**src/rtl/mem_arbiter_pkg.sv**
```systemverilog
// Shared types and helpers for the shrv32 RAM arbiter: access sizes, FSM
// states, grant owners and the byte-lane enable decoder.
package shrv32_mem_pkg;

  typedef enum logic [1:0] {
    SZ_B = 2'd0,
    SZ_H = 2'd1,
    SZ_W = 2'd2
  } size_e;

  typedef enum logic {
    ST_IDLE = 1'b0,
    ST_BUSY = 1'b1
  } state_e;

  typedef enum logic {
    OWN_I = 1'b0,
    OWN_D = 1'b1
  } owner_e;

  // Everything the response cycle needs to know about the accepted access.
  typedef struct packed {
    owner_e     owner;
    logic       err;
    logic       wen;
    logic       uns;
    logic [1:0] size;
    logic [1:0] off;
  } pend_t;

  function automatic logic [3:0] byteena_f(input logic [1:0] size, input logic [1:0] off);
    logic [3:0] be;
    case (size)
      SZ_B:    be = 4'b0001 << off;
      SZ_H:    be = 4'b0011 << off;
      SZ_W:    be = 4'hF;
      default: be = 4'h0;
    endcase
    return be;
  endfunction

endpackage

```
**src/rtl/mem_arbiter_load_align.sv**
```systemverilog
// Load-data aligner: moves the addressed lane(s) of the RAM word down to bit 0
// and sign- or zero-extends them to 32 bits.
module mem_load_align
  import shrv32_mem_pkg::*;
(
  input  logic [31:0] ram_q_i,
  input  logic [1:0]  off_i,
  input  logic [1:0]  size_i,
  input  logic        unsigned_i,
  output logic [31:0] data_o
);

  logic [31:0] shifted;
  assign shifted = ram_q_i >> {off_i, 3'b000};

  always_comb begin
    data_o = 32'h0;
    case (size_i)
      SZ_B:    data_o = unsigned_i ? {24'h0, shifted[7:0]}
                                   : {{24{shifted[7]}}, shifted[7:0]};
      SZ_H:    data_o = unsigned_i ? {16'h0, shifted[15:0]}
                                   : {{16{shifted[15]}}, shifted[15:0]};
      SZ_W:    data_o = shifted;
      default: data_o = 32'h0;
    endcase
  end

endmodule

```
**src/rtl/mem_arbiter.sv**
```systemverilog
// Shares the single RAM port between fetch and load/store, one access per two
// cycles. Define MEM_ARBITER_RR_EN for round-robin ties; otherwise data wins.
module mem_arbiter
  import shrv32_mem_pkg::*;
#(
  parameter int RAM_AW = 8
) (
  input  logic        clock,
  input  logic        reset,
  input  logic        i_valid,
  output logic        i_ready,
  input  logic [31:0] i_addr,
  output logic        i_rsp_valid,
  output logic [31:0] i_rsp_data,
  output logic        i_rsp_err,
  input  logic        d_valid,
  output logic        d_ready,
  input  logic [31:0] d_addr,
  input  logic        d_wen,
  input  logic [1:0]  d_size,
  input  logic        d_unsigned,
  input  logic [31:0] d_wdata,
  output logic        d_rsp_valid,
  output logic [31:0] d_rsp_data,
  output logic        d_rsp_err,
  output logic [31:0] ram_address,
  output logic [3:0]  ram_byteena,
  output logic [31:0] ram_data,
  output logic        ram_wren,
  input  logic [31:0] ram_q
);

  state_e state_q, state_d;
  pend_t  pend_q, pend_d;

  logic i_err, d_err;
  assign i_err = (|i_addr[31:RAM_AW+2]) | (|i_addr[1:0]);
  assign d_err = (|d_addr[31:RAM_AW+2]) | (d_size == 2'd3)
               | ((d_size == SZ_H) & d_addr[0])
               | ((d_size == SZ_W) & (|d_addr[1:0]));

  logic tie_dat;
`ifdef MEM_ARBITER_RR_EN
  owner_e last_q;
  assign tie_dat = (last_q == OWN_I);
`else
  assign tie_dat = 1'b1;
`endif

  logic gnt_dat, gnt_ins;
  assign gnt_dat = (state_q == ST_IDLE) & d_valid & (~i_valid | tie_dat);
  assign gnt_ins = (state_q == ST_IDLE) & i_valid & ~gnt_dat;
  assign d_ready = gnt_dat;
  assign i_ready = gnt_ins;

  always_comb begin
    state_d     = state_q;
    pend_d      = pend_q;
    ram_address = 32'h0;
    ram_byteena = 4'h0;
    ram_data    = 32'h0;
    ram_wren    = 1'b0;
    case (state_q)
      ST_IDLE: begin
        if (gnt_dat) begin
          state_d     = ST_BUSY;
          pend_d      = '{owner: OWN_D, err: d_err, wen: d_wen, uns: d_unsigned,
                          size: d_size, off: d_addr[1:0]};
          ram_address = {{(32-RAM_AW){1'b0}}, d_addr[RAM_AW+1:2]};
          if (!d_err) begin
            ram_byteena = byteena_f(d_size, d_addr[1:0]);
            ram_data    = d_wdata << {d_addr[1:0], 3'b000};
            ram_wren    = d_wen;
          end
        end else if (gnt_ins) begin
          state_d     = ST_BUSY;
          pend_d      = '{owner: OWN_I, err: i_err, wen: 1'b0, uns: 1'b0,
                          size: SZ_W, off: 2'd0};
          ram_address = {{(32-RAM_AW){1'b0}}, i_addr[RAM_AW+1:2]};
          ram_byteena = i_err ? 4'h0 : 4'hF;
        end
      end
      ST_BUSY: state_d = ST_IDLE;
      default: state_d = ST_IDLE;
    endcase
  end

  always_ff @(posedge clock or posedge reset) begin
    if (reset) begin
      state_q <= ST_IDLE;
      pend_q  <= '0;
    end else begin
      state_q <= state_d;
      pend_q  <= pend_d;
    end
  end

`ifdef MEM_ARBITER_RR_EN
  always_ff @(posedge clock or posedge reset) begin
    if (reset) begin
      last_q <= OWN_I;
    end else if (gnt_dat) begin
      last_q <= OWN_D;
    end else if (gnt_ins) begin
      last_q <= OWN_I;
    end
  end
`endif

  logic [31:0] load_data;
  mem_load_align u_align (
    .ram_q_i    (ram_q),
    .off_i      (pend_q.off),
    .size_i     (pend_q.size),
    .unsigned_i (pend_q.uns),
    .data_o     (load_data)
  );

  // Response data is only exposed during the pulse, and forced to 0 for errors and stores.
  logic busy;
  assign busy        = (state_q == ST_BUSY);
  assign i_rsp_valid = busy & (pend_q.owner == OWN_I);
  assign d_rsp_valid = busy & (pend_q.owner == OWN_D);
  assign i_rsp_err   = i_rsp_valid & pend_q.err;
  assign d_rsp_err   = d_rsp_valid & pend_q.err;
  assign i_rsp_data  = (i_rsp_valid & ~pend_q.err) ? ram_q : 32'h0;
  assign d_rsp_data  = (d_rsp_valid & ~pend_q.err & ~pend_q.wen) ? load_data : 32'h0;

endmodule

```
**config.mk**
```make
export PLATFORM = asap7
export DESIGN_NAME = mem_arbiter
export DESIGN_NICKNAME = d
export VERILOG_FILES = /design/src/rtl/mem_arbiter_pkg.sv /design/src/rtl/mem_arbiter_load_align.sv /design/src/rtl/mem_arbiter.sv
export SDC_FILE = /design/constraint.sdc
export NUM_CORES = 1
export LEC_CHECK = 0
export BUFFER_PORTS_ARGS = -buffer_cell BUFx2_ASAP7_75t_R
export CAP_MARGIN = 20
export CORE_MARGIN = 2
export CORE_UTILIZATION = 41
export CORNER = BC
export CTS_CLUSTER_DIAMETER = 5
export DETAILED_ROUTE_END_ITERATION = 12
export GPL_ROUTABILITY_DRIVEN = 0
export PLACE_DENSITY = 0.89
export SLEW_MARGIN = 20
export SYNTH_ARGS = -nofsm -noshare
export SYNTH_HDL_FRONTEND = slang
export SYNTH_SLANG_ARGS = --single-unit
```
**constraint.sdc**
```tcl
# times in ps, capacitances in fF
create_clock -name clock -period 260 [get_ports clock]
set_clock_uncertainty 15 [all_clocks]
set_input_delay 13 -clock clock [delete_from_list [all_inputs] [get_ports clock]]
set_output_delay 13 -clock clock [all_outputs]
set_load 10 [all_outputs]
```
# After elaboration in Yosys (flattened, before gate mapping)
# Index checks and enable logic that the tools add are counted.
# word_totals
memories	0
latch_bits	0
regBits	9
mem_bits_ro	0
word_cells	70
mem_bits_rw	0
# op_classes
eq_ne	5
add_sub_neg	0
n_mux	25
magnitude_cmp	0
n_shift	4
bitwise_logic	21
n_reduce_logical	8
div	0
n_mul	0
# op_table
op	count
2-to-1 mux 32 bit	8
one-hot mux 32 bit (3 select lines)	1
OR reduction 22 bit	2
2-to-1 mux 8 bit	4
left shift 32 x 5 -> 32 bit	1
>> shifter 32 x 5 -> 32 bit	1
2-to-1 mux 4 bit	5
AND 1 bit	12
one-hot mux 4 bit (3 select lines)	1
== test 2 bit, second input constant	3
2-to-1 mux 1 bit	5
NOT 1 bit	5
== test 2 x 1 -> 1 bit, second input constant	2
zero test 2 bit	2
bitwise OR 1 bit	4
OR reduction 2 bit	2
left shift 1 x 2 -> 4 bit, first input constant	1
left shift 2 x 2 -> 4 bit, first input constant	1
one-hot mux 1 bit (2 select lines)	1
AND reduction 2 bit	1
nonzero test 2 bit	1

# Logic depth before layout (Yosys ltp)
# Gate-level depths: netlist (run 1).
# depth
word_depth	7
ltp_mapped	8
ltp_nobuf	5

# Modules after synthesis
# Synthesis (run 1) repeated with hierarchy kept, for this count alone.
# unflattened
hier_cells	457
area_unflattened_um2	43.580
# by_module_without_submodules
module	cells_each	instances	area_each_um2
mem_arbiter	305	1	29.437
mem_load_align	152	1	14.143

# Worst setup path before layout (run 1)
# Ideal clock, no wire load.
# synth_timing
kind	reg2out
startpoint	register pend_q[0] (netlist name)
endpoint	output d_rsp_data[21]
required_ps	232.0
path_stages_with_launch	8
arrival_ps	208.0
n_path_buf	2
setup_slack_ps	24.0
path_cell_list	DFFASRHQNx1 -> INVx1 -> AO211x2 -> OA211x2 -> BUFx6f -> AO21x2 -> BUFx6f -> OA21x2
# synth_between
elab_chain_len	4
# synth_rtl
item	line_no	text
start: declaration	mem_arbiter.sv:34	pend_t pend_q, pend_d;
start signal: assignment	mem_arbiter.sv:94	pend_q <= pend_d;
>> shifter 32 x 5 -> 32 bit *	mem_arbiter_load_align.sv:14	assign shifted = ram_q_i >> {off_i, 3'b000};
2-to-1 mux 32 bit, on equally long branches	mem_arbiter_load_align.sv:21, mem_arbiter_load_align.sv:19	
one-hot mux 32 bit (3 select lines) *	mem_arbiter_load_align.sv:18	case (size_i)
2-to-1 mux 32 bit *	mem_arbiter.sv:127	assign d_rsp_data = (d_rsp_valid & ~pend_q.err & ~pend_q.wen) ? load_data : 32'h0;
end: declaration	mem_arbiter.sv:24	output logic [31:0] d_rsp_data,
# Every way passes the cells marked *; elsewhere a longest branch is shown, timed or not.

# Final worst setup path (run 1)
# layout_timing
startpoint	register state_q, in the netlist busy
endpoint	output d_rsp_data[6]
# layout_between
elab_chain_len	4
# layout_rtl
item	line_no	text
start: declaration	mem_arbiter.sv:33	state_e state_q, state_d;
start signal: assignment	mem_arbiter.sv:93	state_q <= state_d;
AND 1 bit	mem_arbiter.sv:123	assign d_rsp_valid = busy & (pend_q.owner == OWN_D);
AND 1 bit (2 in a row)	mem_arbiter.sv:127	
2-to-1 mux 32 bit	mem_arbiter.sv:127	
# No other way between the ends.

==> out/metrics.yaml, run 1 <==
routing:
  drc: 0
  ant_nets: 0
  wl_m2_microns: 515
  drt-total-wl_microns: 1740
  dr_wl_m3_microns: 747
  dr.pass1.iters: 4
  drtIter0Drc: 109
  vias: 4958
  wl_per_cell_microns: 2.41
  avgViaCountPerCell: 6.86
  routed-wl-m4_microns: 344
cts:
  clockRootBuffer: "BUFx2"
  clock_path_buffers: 2
  path_clk_slew_ps: 13
  htree_levels: 1
  clk_latency_ps: 28
  cts_tree: "built"
  cts_made_buffers: 3
  cts.sinks: 9
floorplanning:
  die_y_microns: 13.8
  die_w_microns: 13.8
  std_cell_rows: 35
  dieArea_sq_um: 190
  core-area_sq_um: 91.9
  start_util_pct: 42.7
  ios: 275
cells_and_area:
  fillers: 490
  multi_input_area_sq_um: 30.5
  syn_to_final_growth_pct: 50.7
  finalNetCount: 790
  drive_above_1_share_pct: 66.6
  n_antenna_cell: 0
  seqCellArea_sq_um: 3.41
logic_synthesis:
  ys_top_cells_by_count: "AND2x2 (105), AO21x1 (61), BUFx2 (49), AND3x1 (32), AO32x1 (22)"
  netlist_area_sq_um: 39.2
  post_synth_inst_count: 398
  synth_most_common_cell: "AND2x2"
  syn_area_per_cell_sq_um: 0.0985
  synth_seq_cells: 9
  synth_area_leader_cell: "AND2x2"
  synth-main-ff-cell: "DFFASRHQNx1"
  synth_seq_area_share_pct: 8.71
  synthTopCellsByArea: "AND2x2 (23%), AO21x1 (14%), BUFx2 (9.1%), DFFASRHQNx1 (8.7%), AND3x1 (7.1%)"
  ys_warn_count: 1
  async_flop_share_pct: 100
  ys_types: 32
  yosysTopAreaCellShare_pct: 23.4
worst_setup_path:
  crit_type: "reg2out"
  cp_max_fo: 32
  r2r_end: "pend_q[6]$_DFFE_PP0P_"
  cp-end-kind: "primary output"
  start_kind: "flop"
  ff2ff_path_depth: 5
  reg2reg_from: "busy$_DFF_PP0_"
  reg2reg_slack_ps: 85
  worstPathRequired_ps: 232
  arrival_ps: 226
min_path:
  hold_class: "in2reg"
  min_from: "i_valid"
  holdPathStages: 4
  min_to: "pend_q[7]$_DFFE_PP0P_"
sta:
  fmax_mhz: 3940
  worstMarginPinSlew_ps: 79.9
  fin_ws_ps: 6.33
  finalCritPeriodShare_pct: 97.6
  slew_headroom_pct: 75.0
  layout_min_cycle_time_ps: 254
  finalSetupViolations: 0
  rsz0062_at_grt: "false"
  fin_tns_setup_ps: 0
  finalMaxSlewViolations: 0
  finalHoldViolCount: 0
power_and_ir_drop:
  p_per_area_nw_per_um2: 9360
  leakage_nw: 40.1
  ir_worst_vdd_mv: 3.25
place:
  numPortBuffers: 250
  place_ws_ps: 19.2
  dp_hpwl_microns: 1510
grt:
  grt_pass1_vias: 4711
  grt_remaining_overflow: 0
  grt_max_degree: 34
  grt_util_all_layers_pct: 10.3
  grt_pass1_wl_microns: 2590
outcome:
  run_status: "finished, final reports clean"
flow_run:
  cap_violations: 0
## worst max-delay path: stages, from the launching register on
cell	delay [ps]
DFFASRHQNx1	47
BUFx6f	22
NOR2x1	13
AND4x1	17
BUFx4f	22
OA211x2	39
BUFx2	26
## worst max path at each step
stage | cells after the start | start | slack [ps] | end
3_3_place_gp | 6 | pend_q[1]$_DFFE_PP0P_ | 23 | d_rsp_data[18]
3_5_place_dp | 6 | pend_q[1]$_DFFE_PP0P_ | 19 | d_rsp_data[21]
5_1_grt | 7 | busy$_DFF_PP0_ | 0.5 | ram_data[26]
4_1_cts | 7 | pend_q[1]$_DFFE_PP0P_ | 2 | d_rsp_data[16]
2_1_floorplan | 7 | pend_q[0]$_DFFE_PP0P_ | 24 | d_rsp_data[21]
6_report | 6 | busy$_DFF_PP0_ | 6 | d_rsp_data[6]
## logic make-up (layout without fill, tap and decap cells)
family | after synthesis | count (layout) | share of synthesized area [%]
other | 2 | 33 | 0.223
xor gates and xnor gates | 2 | 2 | 0.818
DFF | 9 | 9 | 8.71
and+or+nand+nor | 174 | 174 | 40.0
buffers and inverters | 74 | 297 | 13.4
AOI/OAI and AO/OA | 137 | 138 | 36.9
## layout by cell type (no fill, tap or decap), types with 5 or more instances in the layout
cell / instances
AND3x1: 32
TIEHIx1: 9
AO32x1: 22
AND2x2: 105
BUFx2: 257
DFFASRHQNx1: 9
AO21x1: 61
OA211x2: 9
OR2x2: 11
OR4x1: 8
INVx1: 17
TIELOx1: 24
AO22x1: 16
NOR2x1: 5
BUFx3: 18
OA21x2: 20
## power breakdown
part	switching [W]	leakage, nW	total (W)	internal (W)
clock	0.0000180	0.174	0.0000383	0.0000203
combinational	0.000264	38.9	0.000452	0.000188
sequential	0.00000977	1.04	0.0000629	0.0000532
## layout make-up
| cell class | instances | area share [%] |
|---|---|---|
| multi-input combinational | 314 | 51.7 |
| tap | 70 | 3.46 |
| timing repair buffer | 275 | 34.8 |
| clock buffer | 4 | 0.494 |
| sequential | 9 | 5.77 |
| tie | 33 | 2.44 |
| inverter | 18 | 1.36 |
## sequential cells by signal, summed over array words and instances (netlist names)
| register | count |
|---|---|
| busy | 1 |
| pend_q | 8 |
## through the flow
stage	power, W	area, sq um	std cells	utilization (%)	hold slack [ps]
4_1_cts	0.000548	58.9	723	64.1	0.0180
6_report	0.000553	59.1	723	64.3	0.989
2_1_floorplan	0.000413	40.5	429	-	-4.86
5_1_grt	0.000571	59.1	723	64.3	1.46
3_3_place_gp	0.000496	57.5	706	62.6	8.75
3_5_place_dp	0.000501	57.5	706	62.6	9.66
## metal layers
layer / global-route usage [%] / share of wire (%) / up-vias
M4: 8.94 / 20 / 137
M5: 4.59 / 7.7 / 0
M6: 0 / 0 / 0
M3: 19.6 / 43 / 534
M7: 0 / 0 / -
M1: - / - / 1873
M2: 17.8 / 30 / 2414
## repair_timing
item                                   4_1_cts  5_1_grt
gates resized for setup                      1       13
hold buffers                                11        0
pin swaps                                    0        0
setup buffers                                1        0
gates cloned                                 1        0
setup endpoints to repair                   20       24
endpoints found under the hold margin       16        0
(Power assumes the default switching activity.)
==> run 2: changes to the inputs <==
Settings changed: ABC_AREA set to 1, CORE_UTILIZATION 41 to 44.
==> out/metrics.yaml, run 2 <==
cells_and_area:
  mostFrequentLayoutCell: "BUFx2"  # unchanged
  fin_area_sq_um: 67.9  # was 59.1 sq um
  drive_above_1_share_pct: 47.7  # was 66.6%
  layout_common_cells: "BUFx2 (248), NOR2x1 (70), NAND2x1 (61)"  # was BUFx2 (257), AND2x2 (105), AO21x1 (61)
  largest_register_ffs: 8  # unchanged
  syn_to_final_growth_pct: 44.5  # was 50.7%
  utilization_pct: 66.3  # was 64.3%
  finalNetCount: 881  # was 790
  n_antenna_cell: 0  # unchanged
  fillers: 578  # was 490
  top_register: "pend_q"  # unchanged
power_and_ir_drop:
  leakage_nw: 41.6  # was 40.1 nW
  power_frac_comb_pct: 83.7  # was 81.7%
  clockPowerShare_pct: 6.0  # was 6.9%
  ir_worst_vdd_mv: 3.57  # was 3.25 mV
  p_int_w: 0.000257  # was 0.000262 W
  p_per_area_nw_per_um2: 9160  # was 9360 nW/um^2
  swShare_pct: 58.7  # was 52.7%
  netSwitchingPower_w: 0.000365  # was 0.000291 W
  share_seq_of_total_power_pct: 10.3  # was 11.4%
cts:
  htree_levels: 1  # unchanged
  path_clk_slew_ps: 12  # was 13 ps
  clk_latency_ps: 28  # about the same
  clock_path_buffers: 2  # unchanged
  cts.sinks: 9  # unchanged
  cts_made_buffers: 3  # unchanged
  cts_tree: "built"  # unchanged
  clockRootBuffer: "BUFx2"  # unchanged
floorplanning:
  die_w_microns: 14.3  # was 13.8 microns
  start_util_pct: 45.9  # was 42.7%
  core-area_sq_um: 102  # was 91.9 sq um
  die_y_microns: 14.3  # was 13.8 microns
  std_cell_rows: 37  # was 35
  ios: 275  # unchanged
  dieArea_sq_um: 206  # was 190 sq um
logic_synthesis:
  ys_top_cells_by_count: "NOR2x1 (71), NAND2x1 (63), BUFx2 (50), INVx1 (48), AOI21x1 (46)"  # was AND2x2 (105), AO21x1 (61), BUFx2 (49), AND3x1 (32), AO32x1 (22)
  post_synth_inst_count: 490  # was 398
  synth_seq_area_share_pct: 7.26  # was 8.71%
  netlist_area_sq_um: 47.0  # was 39.2 sq um
  ys_warn_count: 1  # unchanged
  synth_seq_cells: 9  # unchanged
  synthTopCellsByArea: "NOR2x1 (13%), NAND2x1 (12%), AOI21x1 (11%), AND2x2 (8.4%), AO21x1 (7.8%)"  # was AND2x2 (23%), AO21x1 (14%), BUFx2 (9.1%), DFFASRHQNx1 (8.7%), AND3x1 (7.1%)
  synth_area_leader_cell: "NOR2x1"  # was AND2x2
  async_flop_share_pct: 100  # unchanged
  synth_most_common_cell: "NOR2x1"  # was AND2x2
  syn_area_per_cell_sq_um: 0.0960  # was 0.0985 sq um
  synth-main-ff-cell: "DFFASRHQNx1"  # unchanged
  ys_types: 30  # was 32
  yosysTopAreaCellShare_pct: 13.2  # was 23.4%
place:
  numPortBuffers: 250  # unchanged
  dp_hpwl_microns: 1630  # was 1510 microns
  place_ws_ps: 23.0  # was 19.2 ps
  placed_cell_area_sq_um: 65.6  # was 57.5 sq um
routing:
  vias: 5393  # was 4958
  drc: 0  # unchanged
  drtIter0Drc: 97  # was 109
  dr.pass1.iters: 4  # unchanged
  wl_per_cell_microns: 2.26  # was 2.41 microns
  drt-total-wl_microns: 1850  # was 1740 microns
  avgViaCountPerCell: 6.59  # was 6.86
  ant_nets: 0  # unchanged
flow_run:
  cap_violations: 0  # unchanged
worst_setup_path:
  path_cells: "INVx2 -> AO21x1 -> AO21x2 -> NAND2x2 -> AOI21x1 -> BUFx6f -> AOI21x1 -> BUFx4f"  # was BUFx6f -> NOR2x1 -> AND4x1 -> BUFx4f -> OA211x2 -> BUFx2
  arrival_ps: 229  # was 226 ps
  cp_slowest_cell: "DFFASRHQNx1"  # unchanged
  crit_path_frequent_cell: "AOI21x1"
  cp-end-kind: "primary output"  # unchanged
  cp_max_fo: 16  # was 32
  max_stage_delay_ps: 58  # was 47 ps
  crit_type: "reg2out"  # unchanged
  start_kind: "flop"  # unchanged
  worstPathRequired_ps: 232  # about the same
grt:
  grt_max_degree: 34  # unchanged
  grt_util_all_layers_pct: 10.2  # was 10.3%
  grt_remaining_overflow: 0  # unchanged
  grt_pass1_vias: 5198  # was 4711
  grt_pass1_wl_microns: 2740  # was 2590 microns
sta:
  finalHoldViolCount: 0  # unchanged
  worstMarginPinSlew_ps: 84.7  # was 79.9 ps
  fmax_mhz: 3890  # was 3940 MHz
  finalCritPeriodShare_pct: 98.8  # was 97.6%
  whs_ps: 3.82  # was 0.989 ps
  layout_min_cycle_time_ps: 257  # was 254 ps
  fin_tns_setup_ps: 0  # unchanged
  slew_headroom_pct: 73.5  # was 75.0%
  finalSetupViolations: 0  # unchanged
  finalMaxSlewViolations: 0  # unchanged
  fin_ws_ps: 3.25  # was 6.33 ps
outcome:
  run_status: "finished, final reports clean"  # unchanged
min_path:
  hold_class: "in2async"  # was in2reg
## run 2: cell types whose count changed after synthesis, sizes merged, moves of 13 or more
cell,change
AND2,-60
AO21,-18
AO22,-17
AOI21,+46
INV,+32
NAND2,+63
NAND3,+13
NOR2,+66
## run 2: final cells by class
cell class	instances	area (sq um)	area share, %
Sequential cell	9	3.41	5.02
Clock buffer	4	0.292	0.429
Inverter	50	2.26	3.33
Timing Repair Buffer	280	21.7	31.9
Tie cell	33	1.44	2.12
Multi-Input combinational cell	368	36.7	54.0
Tap cell	74	2.16	3.18
## run 2: metal layers
layer	share of wire (%)	wire, microns	global-route usage [%]	up-vias
M1	-	-	-	2070
M2	30	559	18.6	2664
M3	41	763	18.0	523
M4	20	364	8.41	136
M5	8.7	160	5.67	0
M6	0	0	0	0
M7	0	0	0	-
## run 2: kinds of logic (layout without fill, tap and decap cells)
logic type,after synthesis,after routing,share of synthesized area (%)
buffers and inverters,111,334,14.9
DFF,9,9,7.26
other,2,33,0.186
and+or+nand+nor,233,233,46.4
xor gates and xnor gates,1,1,0.341
AOI/OAI and AO/OA,134,134,30.9
## run 2: worst paths after layout
path	slack [ps]	from	cells past startpoint	end
min reg2reg	33	pend_q[5]$_DFFE_PP0P_	2	pend_q[5]$_DFFE_PP0P_
min in group clock	4	d_size[0]	3	pend_q[2]$_DFFE_PP0P_
max reg2reg	79	busy$_DFF_PP0_	5	pend_q[6]$_DFFE_PP0P_
max	3	pend_q[0]$_DFFE_PP0P_	8	d_rsp_data[28]
max in group asynchronous	214	reset	4	pend_q[1]$_DFFE_PP0P_
min	4	reset	4	pend_q[4]$_DFFE_PP0P_
## run 2: power groups by stage
stage	clock network (W)	logic (W)	registers, W
finish	0.0000374	0.000521	0.0000639
global route	0.0000400	0.000538	0.0000647
CTS	0.0000383	0.000511	0.0000656
detailed placement	0	0.000502	0.0000662
global placement	0	0.000496	0.0000657
floorplan	0	0.000413	0.0000597
## run 2: per-stage QoR
stage	total power [W]	cells
3_5_place_dp	0.000568	801
5_1_grt	0.000643	818
6_report	0.000622	818
4_1_cts	0.000615	815
2_1_floorplan	0.000473	521
3_3_place_gp	0.000562	801
## run 2: repair_timing
item                                    in CTS  in global routing
setup buffers                                0                  3
hold endpoints to repair                    14                  0
hold buffers                                10                  0
cloned                                       0                  0
endpoints found under the setup margin      23                 32
gates resized for setup                     21                 23
## run 2: critical path: cells and delay by family (launching register included)
| family | cells | cell delay [ps] |
|---|---|---|
| compound gates | 4 | 66 |
| buf+inv | 3 | 55 |
| flops | 1 | 58 |
| simple gates | 1 | 13 |
